[src/rtl/viol_log_pkg.sv]
// Shared types and default widths for the setup-violation logger.
package viol_log_pkg;

  typedef enum logic [1:0] {
    IDLE   = 2'd0,
    ARMED  = 2'd1,
    HALTED = 2'd2
  } log_state_e;

  localparam int DEF_TS_W  = 16;
  localparam int DEF_CNT_W = 8;
  localparam int DEF_DEPTH = 4;

endpackage

[src/rtl/viol_evt_fifo.sv]
// Register FIFO of violation timestamps; push-while-full is accepted only with a same-cycle pop.
module viol_evt_fifo
  import viol_log_pkg::*;
#(
  parameter int W     = DEF_TS_W,
  parameter int DEPTH = DEF_DEPTH
) (
  input  logic         clk,
  input  logic         rst,
  input  logic         i_push,
  input  logic [W-1:0] i_data,
  input  logic         i_pop,
  output logic [W-1:0] o_data,
  output logic         o_full,
  output logic         o_empty
);

  localparam int AW = $clog2(DEPTH);
  localparam logic [AW-1:0] PTR_ONE = AW'(1);
  localparam logic [AW:0]   CNT_ONE = (AW + 1)'(1);
  localparam logic [AW:0]   CNT_FULL = (AW + 1)'(DEPTH);

  logic [W-1:0]  r_mem [DEPTH];
  logic [AW-1:0] r_wr_ptr;
  logic [AW-1:0] r_rd_ptr;
  logic [AW:0]   r_count;
  logic          w_do_push;
  logic          w_do_pop;

  assign o_full    = (r_count == CNT_FULL);
  assign o_empty   = (r_count == '0);
  assign o_data    = r_mem[r_rd_ptr];
  assign w_do_pop  = i_pop && !o_empty;
  assign w_do_push = i_push && (!o_full || w_do_pop);

  // Storage is cleared on reset so the head reads zero while empty after reset.
  always_ff @(posedge clk or posedge rst) begin
    if (rst) begin
      for (int i = 0; i < DEPTH; i++) begin
        r_mem[i] <= '0;
      end
      r_wr_ptr <= '0;
      r_rd_ptr <= '0;
      r_count  <= '0;
    end else begin
      if (w_do_push) begin
        r_mem[r_wr_ptr] <= i_data;
        r_wr_ptr        <= r_wr_ptr + PTR_ONE;
      end
      if (w_do_pop) begin
        r_rd_ptr <= r_rd_ptr + PTR_ONE;
      end
      case ({w_do_push, w_do_pop})
        2'b10:   r_count <= r_count + CNT_ONE;
        2'b01:   r_count <= r_count - CNT_ONE;
        default: r_count <= r_count;
      endcase
    end
  end

endmodule

[src/rtl/setup_viol_logger.sv]
// Synchronizes a toggling timing-check notifier, timestamps each toggle and queues it for a host.
module setup_viol_logger
  import viol_log_pkg::*;
#(
  parameter int TS_W        = DEF_TS_W,
  parameter int CNT_W       = DEF_CNT_W,
  parameter int DEPTH       = DEF_DEPTH,
  parameter bit STOP_ON_OVF = 1'b0
) (
  input  logic             clk,
  input  logic             rst,
  input  logic             notifier,
  input  logic             arm,
  input  logic             disarm,
  output logic             ev_valid,
  input  logic             ev_ready,
  output logic [TS_W-1:0]  ev_ts,
  output logic [CNT_W-1:0] viol_count,
  output logic             overflow,
  output logic [1:0]       state_o
);

  localparam logic [TS_W-1:0]  TS_ONE  = TS_W'(1);
  localparam logic [CNT_W-1:0] CNT_ONE = CNT_W'(1);

  logic             r_s1;
  logic             r_s2;
  logic             r_s3;
  logic [TS_W-1:0]  r_ts;
  log_state_e       r_state;
  log_state_e       w_next_state;
  logic [CNT_W-1:0] r_viol_count;
  logic             r_overflow;
  logic             w_toggle;
  logic             w_event;
  logic             w_pop;
  logic             w_push;
  logic             w_drop;
  logic             w_full;
  logic             w_empty;
  logic             w_arm_clear;

  assign w_toggle    = r_s2 ^ r_s3;
  assign w_event     = w_toggle && (r_state == ARMED);
  assign ev_valid    = !w_empty;
  assign w_pop       = ev_valid && ev_ready;
  assign w_push      = w_event && (!w_full || w_pop);
  assign w_drop      = w_event && w_full && !w_pop;
  assign w_arm_clear = (r_state == IDLE) && arm && !disarm;

  assign viol_count = r_viol_count;
  assign overflow   = r_overflow;
  assign state_o    = r_state;

  // s1 is the metastability stage; toggles are only judged between s2 and s3.
  always_ff @(posedge clk or posedge rst) begin
    if (rst) begin
      r_s1 <= 1'b0;
      r_s2 <= 1'b0;
      r_s3 <= 1'b0;
      r_ts <= '0;
    end else begin
      r_s1 <= notifier;
      r_s2 <= r_s1;
      r_s3 <= r_s2;
      r_ts <= r_ts + TS_ONE;
    end
  end

  // Disarm always wins, even over a stop-on-overflow drop in the same cycle.
  always_comb begin
    w_next_state = r_state;
    case (r_state)
      IDLE: begin
        if (arm && !disarm) w_next_state = ARMED;
        else                w_next_state = IDLE;
      end
      ARMED: begin
        if (disarm)                     w_next_state = IDLE;
        else if (w_drop && STOP_ON_OVF) w_next_state = HALTED;
        else                            w_next_state = ARMED;
      end
      HALTED: begin
        if (disarm) w_next_state = IDLE;
        else        w_next_state = HALTED;
      end
      default: w_next_state = IDLE;
    endcase
  end

  always_ff @(posedge clk or posedge rst) begin
    if (rst) begin
      r_state      <= IDLE;
      r_viol_count <= '0;
      r_overflow   <= 1'b0;
    end else begin
      r_state <= w_next_state;
      if (w_arm_clear) begin
        r_viol_count <= '0;
        r_overflow   <= 1'b0;
      end else begin
        if (w_event && (r_viol_count != '1)) r_viol_count <= r_viol_count + CNT_ONE;
        if (w_drop)                          r_overflow   <= 1'b1;
      end
    end
  end

  viol_evt_fifo #(
    .W     (TS_W),
    .DEPTH (DEPTH)
  ) u_fifo (
    .clk     (clk),
    .rst     (rst),
    .i_push  (w_push),
    .i_data  (r_ts),
    .i_pop   (w_pop),
    .o_data  (ev_ts),
    .o_full  (w_full),
    .o_empty (w_empty)
  );

endmodule
[config.mk]
export PLATFORM = ihp-sg13g2
export DESIGN_NAME = setup_viol_logger
export DESIGN_NICKNAME = d
export VERILOG_FILES = /design/src/rtl/viol_log_pkg.sv /design/src/rtl/viol_evt_fifo.sv /design/src/rtl/setup_viol_logger.sv
export SDC_FILE = /design/constraint.sdc
export NUM_CORES = 1
export LEC_CHECK = 0
export BUFFER_PORTS_ARGS = -buffer_cell sg13g2_buf_1
export CAP_MARGIN = 0
export CORE_ASPECT_RATIO = 0.6
export CORE_MARGIN = 20
export CORE_UTILIZATION = 47
export DETAILED_ROUTE_END_ITERATION = 8
export PLACE_DENSITY = 0.76
export SYNTH_ARGS = -nofsm -noshare
export SYNTH_HDL_FRONTEND = slang
export SYNTH_HIERARCHICAL = 1
export SYNTH_SLANG_ARGS = --single-unit
[constraint.sdc]
create_clock -name clk -period 3.35 [get_ports clk]
set_input_delay 0.335 -clock clk [delete_from_list [all_inputs] [get_ports clk]]
set_output_delay 0.335 -clock clk [all_outputs]
set_load 0.01 [all_outputs]
## Word-level counts from Yosys, hierarchy flattened

Cells that the tools add are included.

- Register bits: 101
- Input bits: 6
- Output and inout port bits: 28
- Word-level logic and storage cells: 70

- Add/subtract/negate cells: 6
- $lt $le $gt $ge: 3
- Equality and inequality tests: 6
- Multiplexer cells: 15
- Bitwise gates (word level): 3
- Reductions and logical operators: 23

Operator list:

| cell | number |
|---|---|
| 64-bit bitwise mux | 1 |
| 16-bit two-way mux | 3 |
| 16-bit binary-select mux with 2-bit select | 1 |
| 16-bit demux with 2-bit select | 1 |
| 16-bit by 1-bit adder with 16-bit output, second input constant | 1 |
| 8-bit two-way mux | 2 |
| 1-bit logical AND | 12 |
| 8-bit by 1-bit adder with 8-bit output, second input constant | 1 |
| 8-bit != test, second input constant | 1 |
| 3-bit greater-or-equal comparator, second input constant | 2 |
| 2-bit NOT with 3-bit output | 2 |
| 2-bit case mux with 3 select lines | 1 |
| 3-bit case mux with 2 select lines | 1 |
| 2-bit nonzero test | 3 |
| 2-bit by 1-bit adder with 2-bit output, second input constant | 2 |
| 2-bit by 1-bit equality test with 1-bit output, second input constant | 2 |
| 2-bit equality test, second input constant | 2 |
| 1-bit logical NOT | 4 |
| 1-bit two-way mux | 4 |
| 3-bit by 1-bit adder with 3-bit output, second input constant | 1 |
| 3-bit equality test, second input constant | 1 |
| 3-bit logical NOT | 1 |
| 3-bit by 1-bit < comparator with 1-bit output, second input constant | 1 |
| 3-bit by 1-bit subtractor with 3-bit output, second input constant | 1 |
| 4 further kinds | 5 |

## Longest topological paths before layout

Gate-level depths: netlist of run 1.

- Depth in word-level cells: 8
- Gate-level depth with buffers: 11
- Depth with buffers taken out: 8

## By module

The synthesis of run 1 kept the hierarchy.

By module, submodules not included:

| module | times used | cells an instance | area each (µm²) | sequential area each (µm²) |
|---|---|---|---|---|
| viol_evt_fifo | 1 | 205 | 5994.8 | 3478.2 |
| setup_viol_logger | 1 | 120 | 2407.7 | 1469.7 |

## Worst setup path before layout of run 1

No wires, ideal clock.

- Kind: reg2reg
- From: register r_state[0], in the netlist state_o[0]
- To: register u_fifo/r_mem[16] (netlist name)
- Library setup time: 0.122 ns
- Data arrival time: 1.301 ns
- Required time: 3.228 ns
- Path slack: 1.927 ns
- Cell stages (with the launch flop): 11
- Path buffers: 3
- Period minus slack after synthesis: 1.423 ns
- Cells stage by stage: dfrbpq_1 > nor2b_2 > and2_1 > inv_1 > a21oi_1 > buf_2 > nor2b_1 > and3_1 > buf_4 > buf_8 > mux2_1

- Cells in the longest elaborated chain, start to end: 4

RTL lines:

| item | RTL line | RTL |
|---|---|---|
| from (decl) | setup_viol_logger.sv:30 | `log_state_e r_state;` |
| from (signal assigned) | setup_viol_logger.sv:97 | `r_state <= w_next_state;` |
| 2-bit by 1-bit equality test with 1-bit output | setup_viol_logger.sv:44 | `assign w_event = w_toggle && (r_state == ARMED);` |
| 1-bit logical AND | setup_viol_logger.sv:44 |  |
| 1-bit logical AND | setup_viol_logger.sv:47 | `assign w_push = w_event && (!w_full \|\| w_pop);` |
| named net w_push | setup_viol_logger.sv:37 | `logic w_push;` |
| 1-bit logical AND | viol_evt_fifo.sv:34 | `assign w_do_push = i_push && (!o_full \|\| w_do_pop);` |
| to (signal, indexed assignment) | viol_evt_fifo.sv:47 | `r_mem[r_wr_ptr] <= i_data;` |
| to (decl) | viol_evt_fifo.sv:23 | `logic [W-1:0] r_mem [DEPTH];` |

The timed path passes the listed nets, and every way through them passes these cells.
A chain may end at the register's enable or synchronous reset.

## Final worst setup path of run 1

- From: register u_fifo.r_count[0]
- To: register u_fifo/r_mem[23] (netlist name)

- Cells in the longest elaborated chain, start to end: 6
- Elaborated cells between the ends (all ways): 10
- Those cells by class: eq/ne (1); reduce/logical (9)

RTL lines:

| item | RTL line | RTL |
|---|---|---|
| from (decl) | viol_evt_fifo.sv:26 | `logic [AW:0] r_count;` |
| from (signal assigned) | viol_evt_fifo.sv:54 | `2'b10: r_count <= r_count + CNT_ONE;` |
| from (signal assigned) | viol_evt_fifo.sv:55 | `2'b01: r_count <= r_count - CNT_ONE;` |
| from (signal assigned) | viol_evt_fifo.sv:56 | `default: r_count <= r_count;` |
| 3-bit logical NOT | viol_evt_fifo.sv:31 | `assign o_empty = (r_count == '0);` |
| named net w_empty | setup_viol_logger.sv:40 | `logic w_empty;` |
| 1-bit logical NOT | setup_viol_logger.sv:45 | `assign ev_valid = !w_empty;` |
| 1-bit logical AND | setup_viol_logger.sv:46 | `assign w_pop = ev_valid && ev_ready;` |
| 1-bit logical OR | setup_viol_logger.sv:47 |  |
| 1-bit logical AND | setup_viol_logger.sv:47 |  |
| named net w_push | setup_viol_logger.sv:37 |  |
| 1-bit logical AND | viol_evt_fifo.sv:34 |  |

The timed path passes the listed nets, and every way through them passes these cells.

==> results of run 1 <==
logic make-up (layout without fill, tap and decap cells):
logic type	Yosys count	after routing	share of synthesized area, %
compound gates	17	17	1.97
simple gates	75	75	9.00
flops	101	101	58.9
xor+xnor	21	21	3.63
buf+inv	31	111	5.18
mux	80	80	21.3
worst max-delay path: stages (launching register included):
cell	delay, ps
dfrbpq_1	230
buf_1	150
nor3_1	90
inv_1	50
nand2_1	80
a21oi_1	160
nor2b_1	170
and3_1	160
buf_1	260
buf_1	270
mux2_1	210
area by class of cell:
class	count	area [um^2]	area share [%]
Timing Repair Buffer	69	503	5.37
Sequential cell	101	4950	52.9
Multi-Input combinational cell	193	3020	32.3
Clock buffer	17	749	8.01
Inverter	14	76.2	0.815
Clock inverter	11	59.9	0.640
synth_stat cells, drive strengths merged:
cell type,n,share of area [%]
inv,14,0.91
nand4,8,1.0
nor3,9,0.97
mux4,16,7.3
xnor2,17,2.9
nand3b,3,0.45
nor4,1,0.26
and4,8,1.4
xor2,4,0.69
nor2,7,0.69
nand2b,3,0.32
and3,4,0.60
mux2,64,14
and2,6,0.65
nand2,10,0.86
nor2b,5,0.58
o21ai,6,0.65
nand3,11,1.2
dfrbpq,101,59
a221oi,2,0.35
a21oi,9,0.97
buf,17,4.3
power by group:
part           internal [mW]  switching [mW]
Combinational          0.372           0.223
Clock                  0.725           0.360
Sequential              1.88          0.0926
cells in the final DEF (no fill, tap or decap), types with 6 or more instances in the layout:
cell type,Yosys,final
xnor2_1,17,17
mux4_1,16,16
and2_1,6,6
inv_1,14,25
nand2_1,10,10
and4_1,8,8
buf_1,1,68
buf_16,3,16
nor3_1,9,9
nand4_1,8,8
dfrbpq_1,101,101
nand3_1,11,11
a21oi_1,9,9
o21ai_1,6,6
mux2_1,52,52
mux2_2,12,12
metrics by stage:
step | instances | area [um^2] | setup WS [ps] | util, %
6_report | 405 | 9360 | 1420 | 55.2
5_1_grt | 405 | 9360 | 1270 | 55.2
4_1_cts | 405 | 9360 | 1400 | 55.2
3_5_place_dp | 377 | 8550 | 1430 | 50.5
3_3_place_gp | 377 | 8550 | 1570 | 50.5
2_1_floorplan | 325 | 8400 | 1570 | -
routing by layer:
layer	part of all wire [%]	routed length (um)	vias up	GRT usage (%)
Metal4	0.30	38	0	0
Metal2	49	6140	1257	13.0
Metal3	51	6310	14	10.6
Metal1	-	-	1420	-
Metal5	0	0	-	0
state kept, by name, summed over array words and instances, names as in the netlist:
register and flops:
r_s3 1, r_s1 1, u_fifo/r_wr_ptr 2, u_fifo/r_rd_ptr 2, r_ts 16, r_s2 1
u_fifo/r_mem 64, overflow 1, viol_count 8, state_o 2, u_fifo/r_count 3
worst min-delay path by stage:
stage / startpoint / endpoint / cells past startpoint
3_3_place_gp: r_s1 / r_s2 / 0
2_1_floorplan: r_s1 / r_s2 / 0
5_1_grt: notifier / r_s1 / 1
4_1_cts: notifier / r_s1 / 1
3_5_place_dp: r_s1 / r_s2 / 0
6_report: notifier / r_s1 / 1
==> metrics.md, run 1 <==
| Metric | Value |
|---|---|
| TritonCTS clock tree | built |
| DRC | 0 |
| Die Span Y | between 100 and 150 um |
| CTS max path bufs | 2 |
| Critical Path Start | u_fifo/r_count[0] |
| Sequential share of the synthesized area | between 50 and 60% |
| Final setup skew | around 6.6 ps |
| Total Wirelength | between 10 and 15 mm |
| Reg2Reg Depth | 10 |
| Grt total ovfl | 0 |
| Max-cap violations | 0 |
| CP endpoint kind | flop |
| Reg-to-Reg Start | u_fifo/r_count[0] |
| First-pass GRT wire length | approximately 20 mm |
| Post-Syn Nets | about 330 |
| Global-route usage over all layers | under 10% |
| Critical R2R Capture | u_fifo/r_mem[23] |
| Port Buffer Count | 33 |
| Slew headroom | between 80% and 90% |
| Setup Buffers After CTS | 0 |
| Min Tclk post-route | ~1900 ps |
| Row cnt | 26 |
| Number of synthesized register bits | approximately 100 |
| Fmax | roughly 0.52 GHz |
| Syn Inst Count | ~330 |
| Largest net degree at the start of global routing | 17 |
| Full die area | approximately 0.03 mm^2 |
| P per Cell Area | 390 mW/mm^2 |
| Post-DR wirelength/cell | roughly 31 um |
| Cts-stage hold buffer count | 0 |
| Max-fanout violation count | 1 |
| RSZ-0062 raised after global routing | no |
| Vias per inst | between 6 and 7 |
| # Taps | 0 |
| Power Total | 3.65 mW |
| Setup Crit Path Kind | flop to flop |
| CP Launch Type | flop |
| Initial antenna violation count | 0 |
| Core Area | 0.0169 mm^2 |
| Initial Util | about half |
| Gpl congestion | 0.489 |
| Total Neg Setup Slack | 0 ps |
| Fillers | between 800 and 900 |
| Drt initial violations | about 140 |
| Vias | roughly 2,700 |
| Yosys warns | 4 |
| Die X | approximately 210 um |
| Clock-pin slew on the worst setup and hold paths | around 30 ps |
| Routed Antenna Nets | 0 |
| CP arrival | 2110 ps |
| I/O pins | 34 |
| Max-slew violation count | 0 |
| H-tree depth | 4 |
| Pre-antenna DRT Iters | 4 |
| Reg2Reg Setup Slack | roughly 1400 ps |
| Failing checks | fanout limit |
| Status | finished with violations |
| Final period utilization | 57.6% |
| Area delta synth->final | 11.3% |
| Post-synthesis area per instance | approximately 26 um^2 |
| Leakage | about 540 nW |
| Critical Path Fanout Max | 8 |
| Endpoints failing hold | 0 |
| Hold Crit Class | primary input to flop |
| DP Wirelength | about 9.0 mm |
| Worst path required time | 3530 ps |
| Vias in the first global route | 2,985 |
| Clk root buf | buf_8 |
| Final setup vio count | 0 |
| Insertion delay to the later sink of the worst-skew pair | ~300 ps |
| CTS Buf Count | 17 |
| Maximum VDD drop | about 0.0032 V |
| Share of cells above drive strength 1 | under 10% |
| CP Capture Point | u_fifo/r_mem[23] |
| Post-CTS sizing | 0 |
| Net count, final | approximately 400 |
| N_diodes | 0 |
| Hold slack | ~120 ps |
| Yosys cell types | 29 |
| Clock Sinks | roughly 100 |
| Slew @ Worst Pin | between 300 and 400 ps |
| Syn Std Cell Area | roughly 0.0084 mm^2 |
(Power assumes the default switching activity.)
==> run 2, diff against run 1 <==
- PLACE_DENSITY: 0.76 -> 0.79
- clock period: 3.35 -> 1.6 ns (I/O delays scaled with it)
==> metrics.md, run 2 (synthesized netlist as in run 1, its figures left out) <==
| Metric | Value |
|---|---|
| Hold Crit Class | primary input to flop |
| Place WS | 106 ps |
| P per Cell Area | 810 mW/mm^2 |
| Setup ws final | 128 ps |
| Die X | approximately 210 um |
| Final setup skew | ~4.7 ps |
| Commonest non-fill, non-tap cell in the layout | dfrbpq_1 |
| CTS max path bufs | 2 |
| Placed Instance Area | approximately 0.0086 mm^2 |
| Final cell count without fillers | 411 |
| Final setup vio count | 0 |
| CP Launch Type | flop |
| Clk root buf | buf_8 |
| Post-route cell area | roughly 0.0095 mm^2 |
| Failing checks | fanout limit |
| Worst path required time | roughly 1800 ps |
| Critical Path Fanout Max | 7 |
| Worst path cell trace | nor2b_2 -> and2_1 -> inv_1 -> a21oi_1 -> and4_1 -> buf_2 -> mux2_2 |
| Drt initial violations | between 100 and 150 |
| Slowest stage delay, CP | between 200 and 300 ps |
| Net count, final | just over 400 |
| Fillers | about 840 |
| # Taps | 0 |
| Global-route usage over all layers | 5.94% |
| Full die area | 0.0305 mm^2 |
| Initial antenna violation count | 0 |
| I/O pins | 34 |
| DRC | 0 |
| Biggest register | u_fifo/r_mem |
| Row cnt | 26 |
| TritonCTS clock tree | built |
| Maximum VDD drop | approximately 0.0083 V |
| CTS Buf Count | 17 |
| Post-DR wirelength/cell | 31.2 um |
| Clock Sinks | between 100 and 150 |
| Grt total ovfl | 0 |
| Initial Util | about half |
| Max-fanout violation count | 1 |
| Vias | 2,717 |
| Max-cap violations | 0 |
| Max FFs per register | 64 |
| Commonest non-fill, non-tap cells in the layout | dfrbpq_1, buf_1, mux2_1 |
| Pre-antenna DRT Iters | 4 |
| Slew headroom | between 80 and 90% |
| Insertion delay to the later sink of the worst-skew pair | roughly 290 ps |
| Slew @ Worst Pin | 293 ps |
| Largest net degree at the start of global routing | 17 |
| CP arrival | roughly 1700 ps |
| Max-slew violation count | 0 |
| Core Area | about 0.017 mm^2 |
| CP endpoint kind | flop |
| Routed Antenna Nets | 0 |
| Min Tclk post-route | roughly 1500 ps |
| Clock-pin slew on the worst setup and hold paths | about 30 ps |
| Final period utilization | slightly above 90% |
| Placed Instances | 381 |
| Die Span Y | between 100 and 150 um |
| Status | finished with violations |
| Setup Crit Path Kind | flop to flop |
| Total Wirelength | 12.8 mm |
| N_diodes | 0 |
| Area delta synth->final | 12.7% |
| Leakage | 534 nW |
| H-tree depth | 4 |
| Vias in the first global route | approximately 3,000 |
| Gpl congestion | about 0.49 |
| Fmax | between 0.6 and 0.7 GHz |
| Endpoints failing hold | 0 |
| First-pass GRT wire length | a little over 20 mm |
| Vias per inst | about 6.6 |
| CP max stage cell | and4_1 |
| Port Buffer Count | 33 |
| DP Wirelength | around 9.4 mm |
| Share of cells above drive strength 1 | approximately 13% |
[run 2: cell types whose count changed in the layout (fill, tap and decap cells not counted), sizes merged]
cell	delta
buf	+5
dlygate4sd3	+1
[run 2: through the flow]
step / power (mW) / hold slack, ps / TNS (ps) / util (%)
4_1_cts: 7.72 / 7.89 / 0 / 55.8
3_5_place_dp: 5.45 / 188 / 0 / 50.9
6_report: 7.68 / 31.9 / 0 / 55.9
2_1_floorplan: 5.20 / 184 / 0 / -
5_1_grt: 7.91 / 6.60 / -1.32 / 55.9
3_3_place_gp: 5.42 / 185 / 0 / 50.9
[run 2: critical path: cells and delay by family (launching register included)]
family | cells | cell delay, ps
buf+inv | 2 | 240
flops | 1 | 230
simple gates | 3 | 560
compound gates | 1 | 120
mux | 1 | 210
[run 2: repair_timing]
action / 4_1_cts / 5_1_grt
setup endpoints to repair: 0 / 38
endpoints found under the hold margin: 1 / 0
gates resized for setup: 0 / 4
hold buffers: 1 / 0
setup buffers: 0 / 1
[run 2: routing by layer]
layer	GRT usage, %	wire length [um]
Metal2	13.5	6400
Metal3	10.5	6270
Metal4	0.0608	144
Metal5	0	0
[run 2: area by class of cell]
cell class | instances | area [um^2] | area share (%)
Inverter | 14 | 78.0 | 0.824
Timing Repair Buffer | 75 | 610 | 6.44
Clock inverter | 11 | 59.9 | 0.632
Sequential cell | 101 | 4950 | 52.2
Multi-Input combinational cell | 193 | 3030 | 32.0
Clock buffer | 17 | 749 | 7.91
[run 2: worst paths after layout]
kind	start	endpoint	slack, ps	cells past startpoint
setup reg to reg	state_o[0]	u_fifo/r_mem[45]	130	7
hold reg to reg	r_s1	r_s2	190	0
setup / recovery	state_o[0]	u_fifo/r_mem[45]	130	7
max in group asynchronous	rst	r_ts[9]	960	4
hold / removal	disarm	state_o[1]	30	2
min in group asynchronous	rst	u_fifo/r_mem[51]	160	2
[run 2: report_power, final]
part | internal (mW) | switching, mW
clock | 1.52 | 0.742
combinational | 0.801 | 0.503
sequential | 3.94 | 0.177
==> run 3, diff against run 2 <==
- BUFFER_PORTS_ARGS: -buffer_cell sg13g2_buf_1 -> -buffer_cell sg13g2_buf_4
- PLACE_DENSITY: 0.79 -> 0.76
- clock period: 1.6 -> 1.5 ns (I/O delays scaled with it)
==> metrics.md, run 3 (synthesized netlist as in run 1, its figures left out) <==
| Metric | Value |
|---|---|
| CTS Buf Count | 17 |
| Final period utilization | between 90% and 100% |
| Slew headroom | around 90% |
| Leakage | approximately 530 nW |
| Instance count on the critical path | 3 |
| Drt initial violations | around 150 |
| Critical path's top delay family | flip-flops |
| Row cnt | 26 |
| Commonest non-fill, non-tap cell in the layout | dfrbpq_1 |
| CTS max path bufs | 2 |
| Fmax | 0.733 GHz |
| DRC | 0 |
| Setup ws final | ~140 ps |
| Min Tclk post-route | about 1400 ps |
| TritonCTS clock tree | built |
| First-pass GRT wire length | around 21 mm |
| Total Neg Setup Slack | 0 ps |
| Worst path cell trace | buf_1 -> mux4_1 -> buf_4 |
| Reg2Reg Depth | 9 |
| Hold Crit Class | primary input to flop |
| Net count, final | approximately 420 |
| I/O pins | 34 |
| Full die area | 0.0305 mm^2 |
| CP Launch Type | flop |
| H-tree depth | 4 |
| Clock-pin slew on the worst setup and hold paths | about 30 ps |
| Slew @ Worst Pin | 305 ps |
| Fillers | ~790 |
| Maximum VDD drop | 0.00790 V |
| Global-route usage over all layers | under 10% |
| Slowest stage delay, CP | between 300 and 400 ps |
| Vias | between 2,000 and 3,000 |
| Share of cells above drive strength 1 | 21.4% |
| Max-cap violations | 0 |
| Number of cells on the worst hold path | 4 |
| Final cell count without fillers | between 400 and 500 |
| Endpoints failing hold | 0 |
| Grt total ovfl | 0 |
| Routed Antenna Nets | 0 |
| Largest net degree at the start of global routing | 17 |
| Final setup skew | 15.1 ps |
| Max-slew violation count | 0 |
| # Taps | 0 |
| P per Cell Area | 850 mW/mm^2 |
| DP Wirelength | 9.67 mm |
| Placed Instances | a little under 400 |
| Power Total | roughly 8.4 mW |
| Max FFs per register | 64 |
| Critical Path Fanout Max | 7 |
| Die Span Y | ~140 um |
| Die X | ~210 um |
| CP endpoint kind | primary output |
| Clock Sinks | about 100 |
| Gpl congestion | approximately 0.49 |
| Clk root buf | buf_8 |
| Area delta synth->final | 17.2% |
| Register area | 0.00495 mm^2 |
| Setup Crit Path Kind | flop to primary output |
| Total Wirelength | between 10 and 15 mm |
| Initial Util | 49.6% |
| Commonest non-fill, non-tap cells in the layout | dfrbpq_1, mux2_1, buf_4 |
| Worst path required time | 1350 ps |
| Status | finished with violations |
| Biggest register | u_fifo/r_mem |
| Vias in the first global route | 3,081 |
| Core Area | 0.0169 mm^2 |
| CP arrival | 1210 ps |
| Pre-antenna DRT Iters | 4 |
| Port Buffer Count | 33 |
| CP max stage cell | dfrbpq_1 |
| N_diodes | 0 |
| Vias per inst | approximately 6.5 |
| Failing checks | fanout limit |
| Post-DR wirelength/cell | approximately 32 um |
| Max-fanout violation count | 1 |
| Insertion delay to the later sink of the worst-skew pair | roughly 300 ps |
| Final setup vio count | 0 |
| Place WS | -29.3 ps |
| Initial antenna violation count | 0 |
| Hold slack | ~130 ps |
| Multi-input logic area | a little over 0.003 mm^2 |
| Worst path bufs/invs | 2 |
[run 3: cell count changes in the layout (fill, tap and decap cells not counted), sizes merged]
cell | previous run | this run
buf | 91 | 98
dlygate4sd3 | 1 | 3
[run 3: layout make-up]
cell class / instances / share of cell area (%)
sequential: 101 / 50.2
inverter: 14 / 0.792
clock inverter: 11 / 0.608
clock buffer: 17 / 7.61
multi-input combinational: 193 / 30.9
timing repair buffer: 84 / 9.89
[run 3: metrics by stage]
stage          util [%]  instance area, um^2
3_5_place_dp       52.6                 8900
6_report           58.2                 9850
3_3_place_gp       52.6                 8900
4_1_cts            57.6                 9750
5_1_grt            58.2                 9850
2_1_floorplan         -                 8400
[run 3: final timing paths]
path | startpoint | slack [ps] | to
worst min-delay path | ev_ready | 130 | overflow
worst max-delay path | u_fifo/r_rd_ptr[0] | 140 | ev_ts[12]
worst max register to register | state_o[1] | 140 | u_fifo/r_count[2]
min in group asynchronous | rst | 140 | u_fifo/r_count[2]
max in group asynchronous | rst | 890 | u_fifo/r_mem[56]
worst min register to register | r_s1 | 190 | r_s2
[run 3: repair_timing]
action | CTS | global route
setup endpoints to repair | 28 | 64
cloned | 0 | 0
hold buffers | 2 | 1
pin swaps | 0 | 3
setup buffers | 0 | 4
hold endpoints to repair | 3 | 1
gates resized for setup | 1 | 16
[run 3: worst reg2reg max path, stage by stage, from the launching register on]
cell and delay, ps:
dfrbpq_1 230, nor2b_2 100, and2_1 130, inv_1 50, a21oi_2 90, buf_1 170, nor2b_1 220, nand4_1 150
o21ai_1 60, a21oi_1 40
[run 3: layer usage]
metal | wire [um] | GRT usage, % | up-vias | share of wire, %
Metal1 | - | - | 1451 | -
Metal2 | 6640 | 13.9 | 1272 | 50
Metal3 | 6560 | 11.3 | 21 | 49
Metal4 | 77 | 0 | 0 | 0.58
Metal5 | 0 | 0 | - | 0
[run 3: power breakdown]
group / switching [mW] / total (mW) / internal [mW]
clock: 0.798 / 2.42 / 1.62
combinational: 0.528 / 1.54 / 1.02
sequential: 0.216 / 4.41 / 4.20
total: 1.54 / 8.38 / 6.83
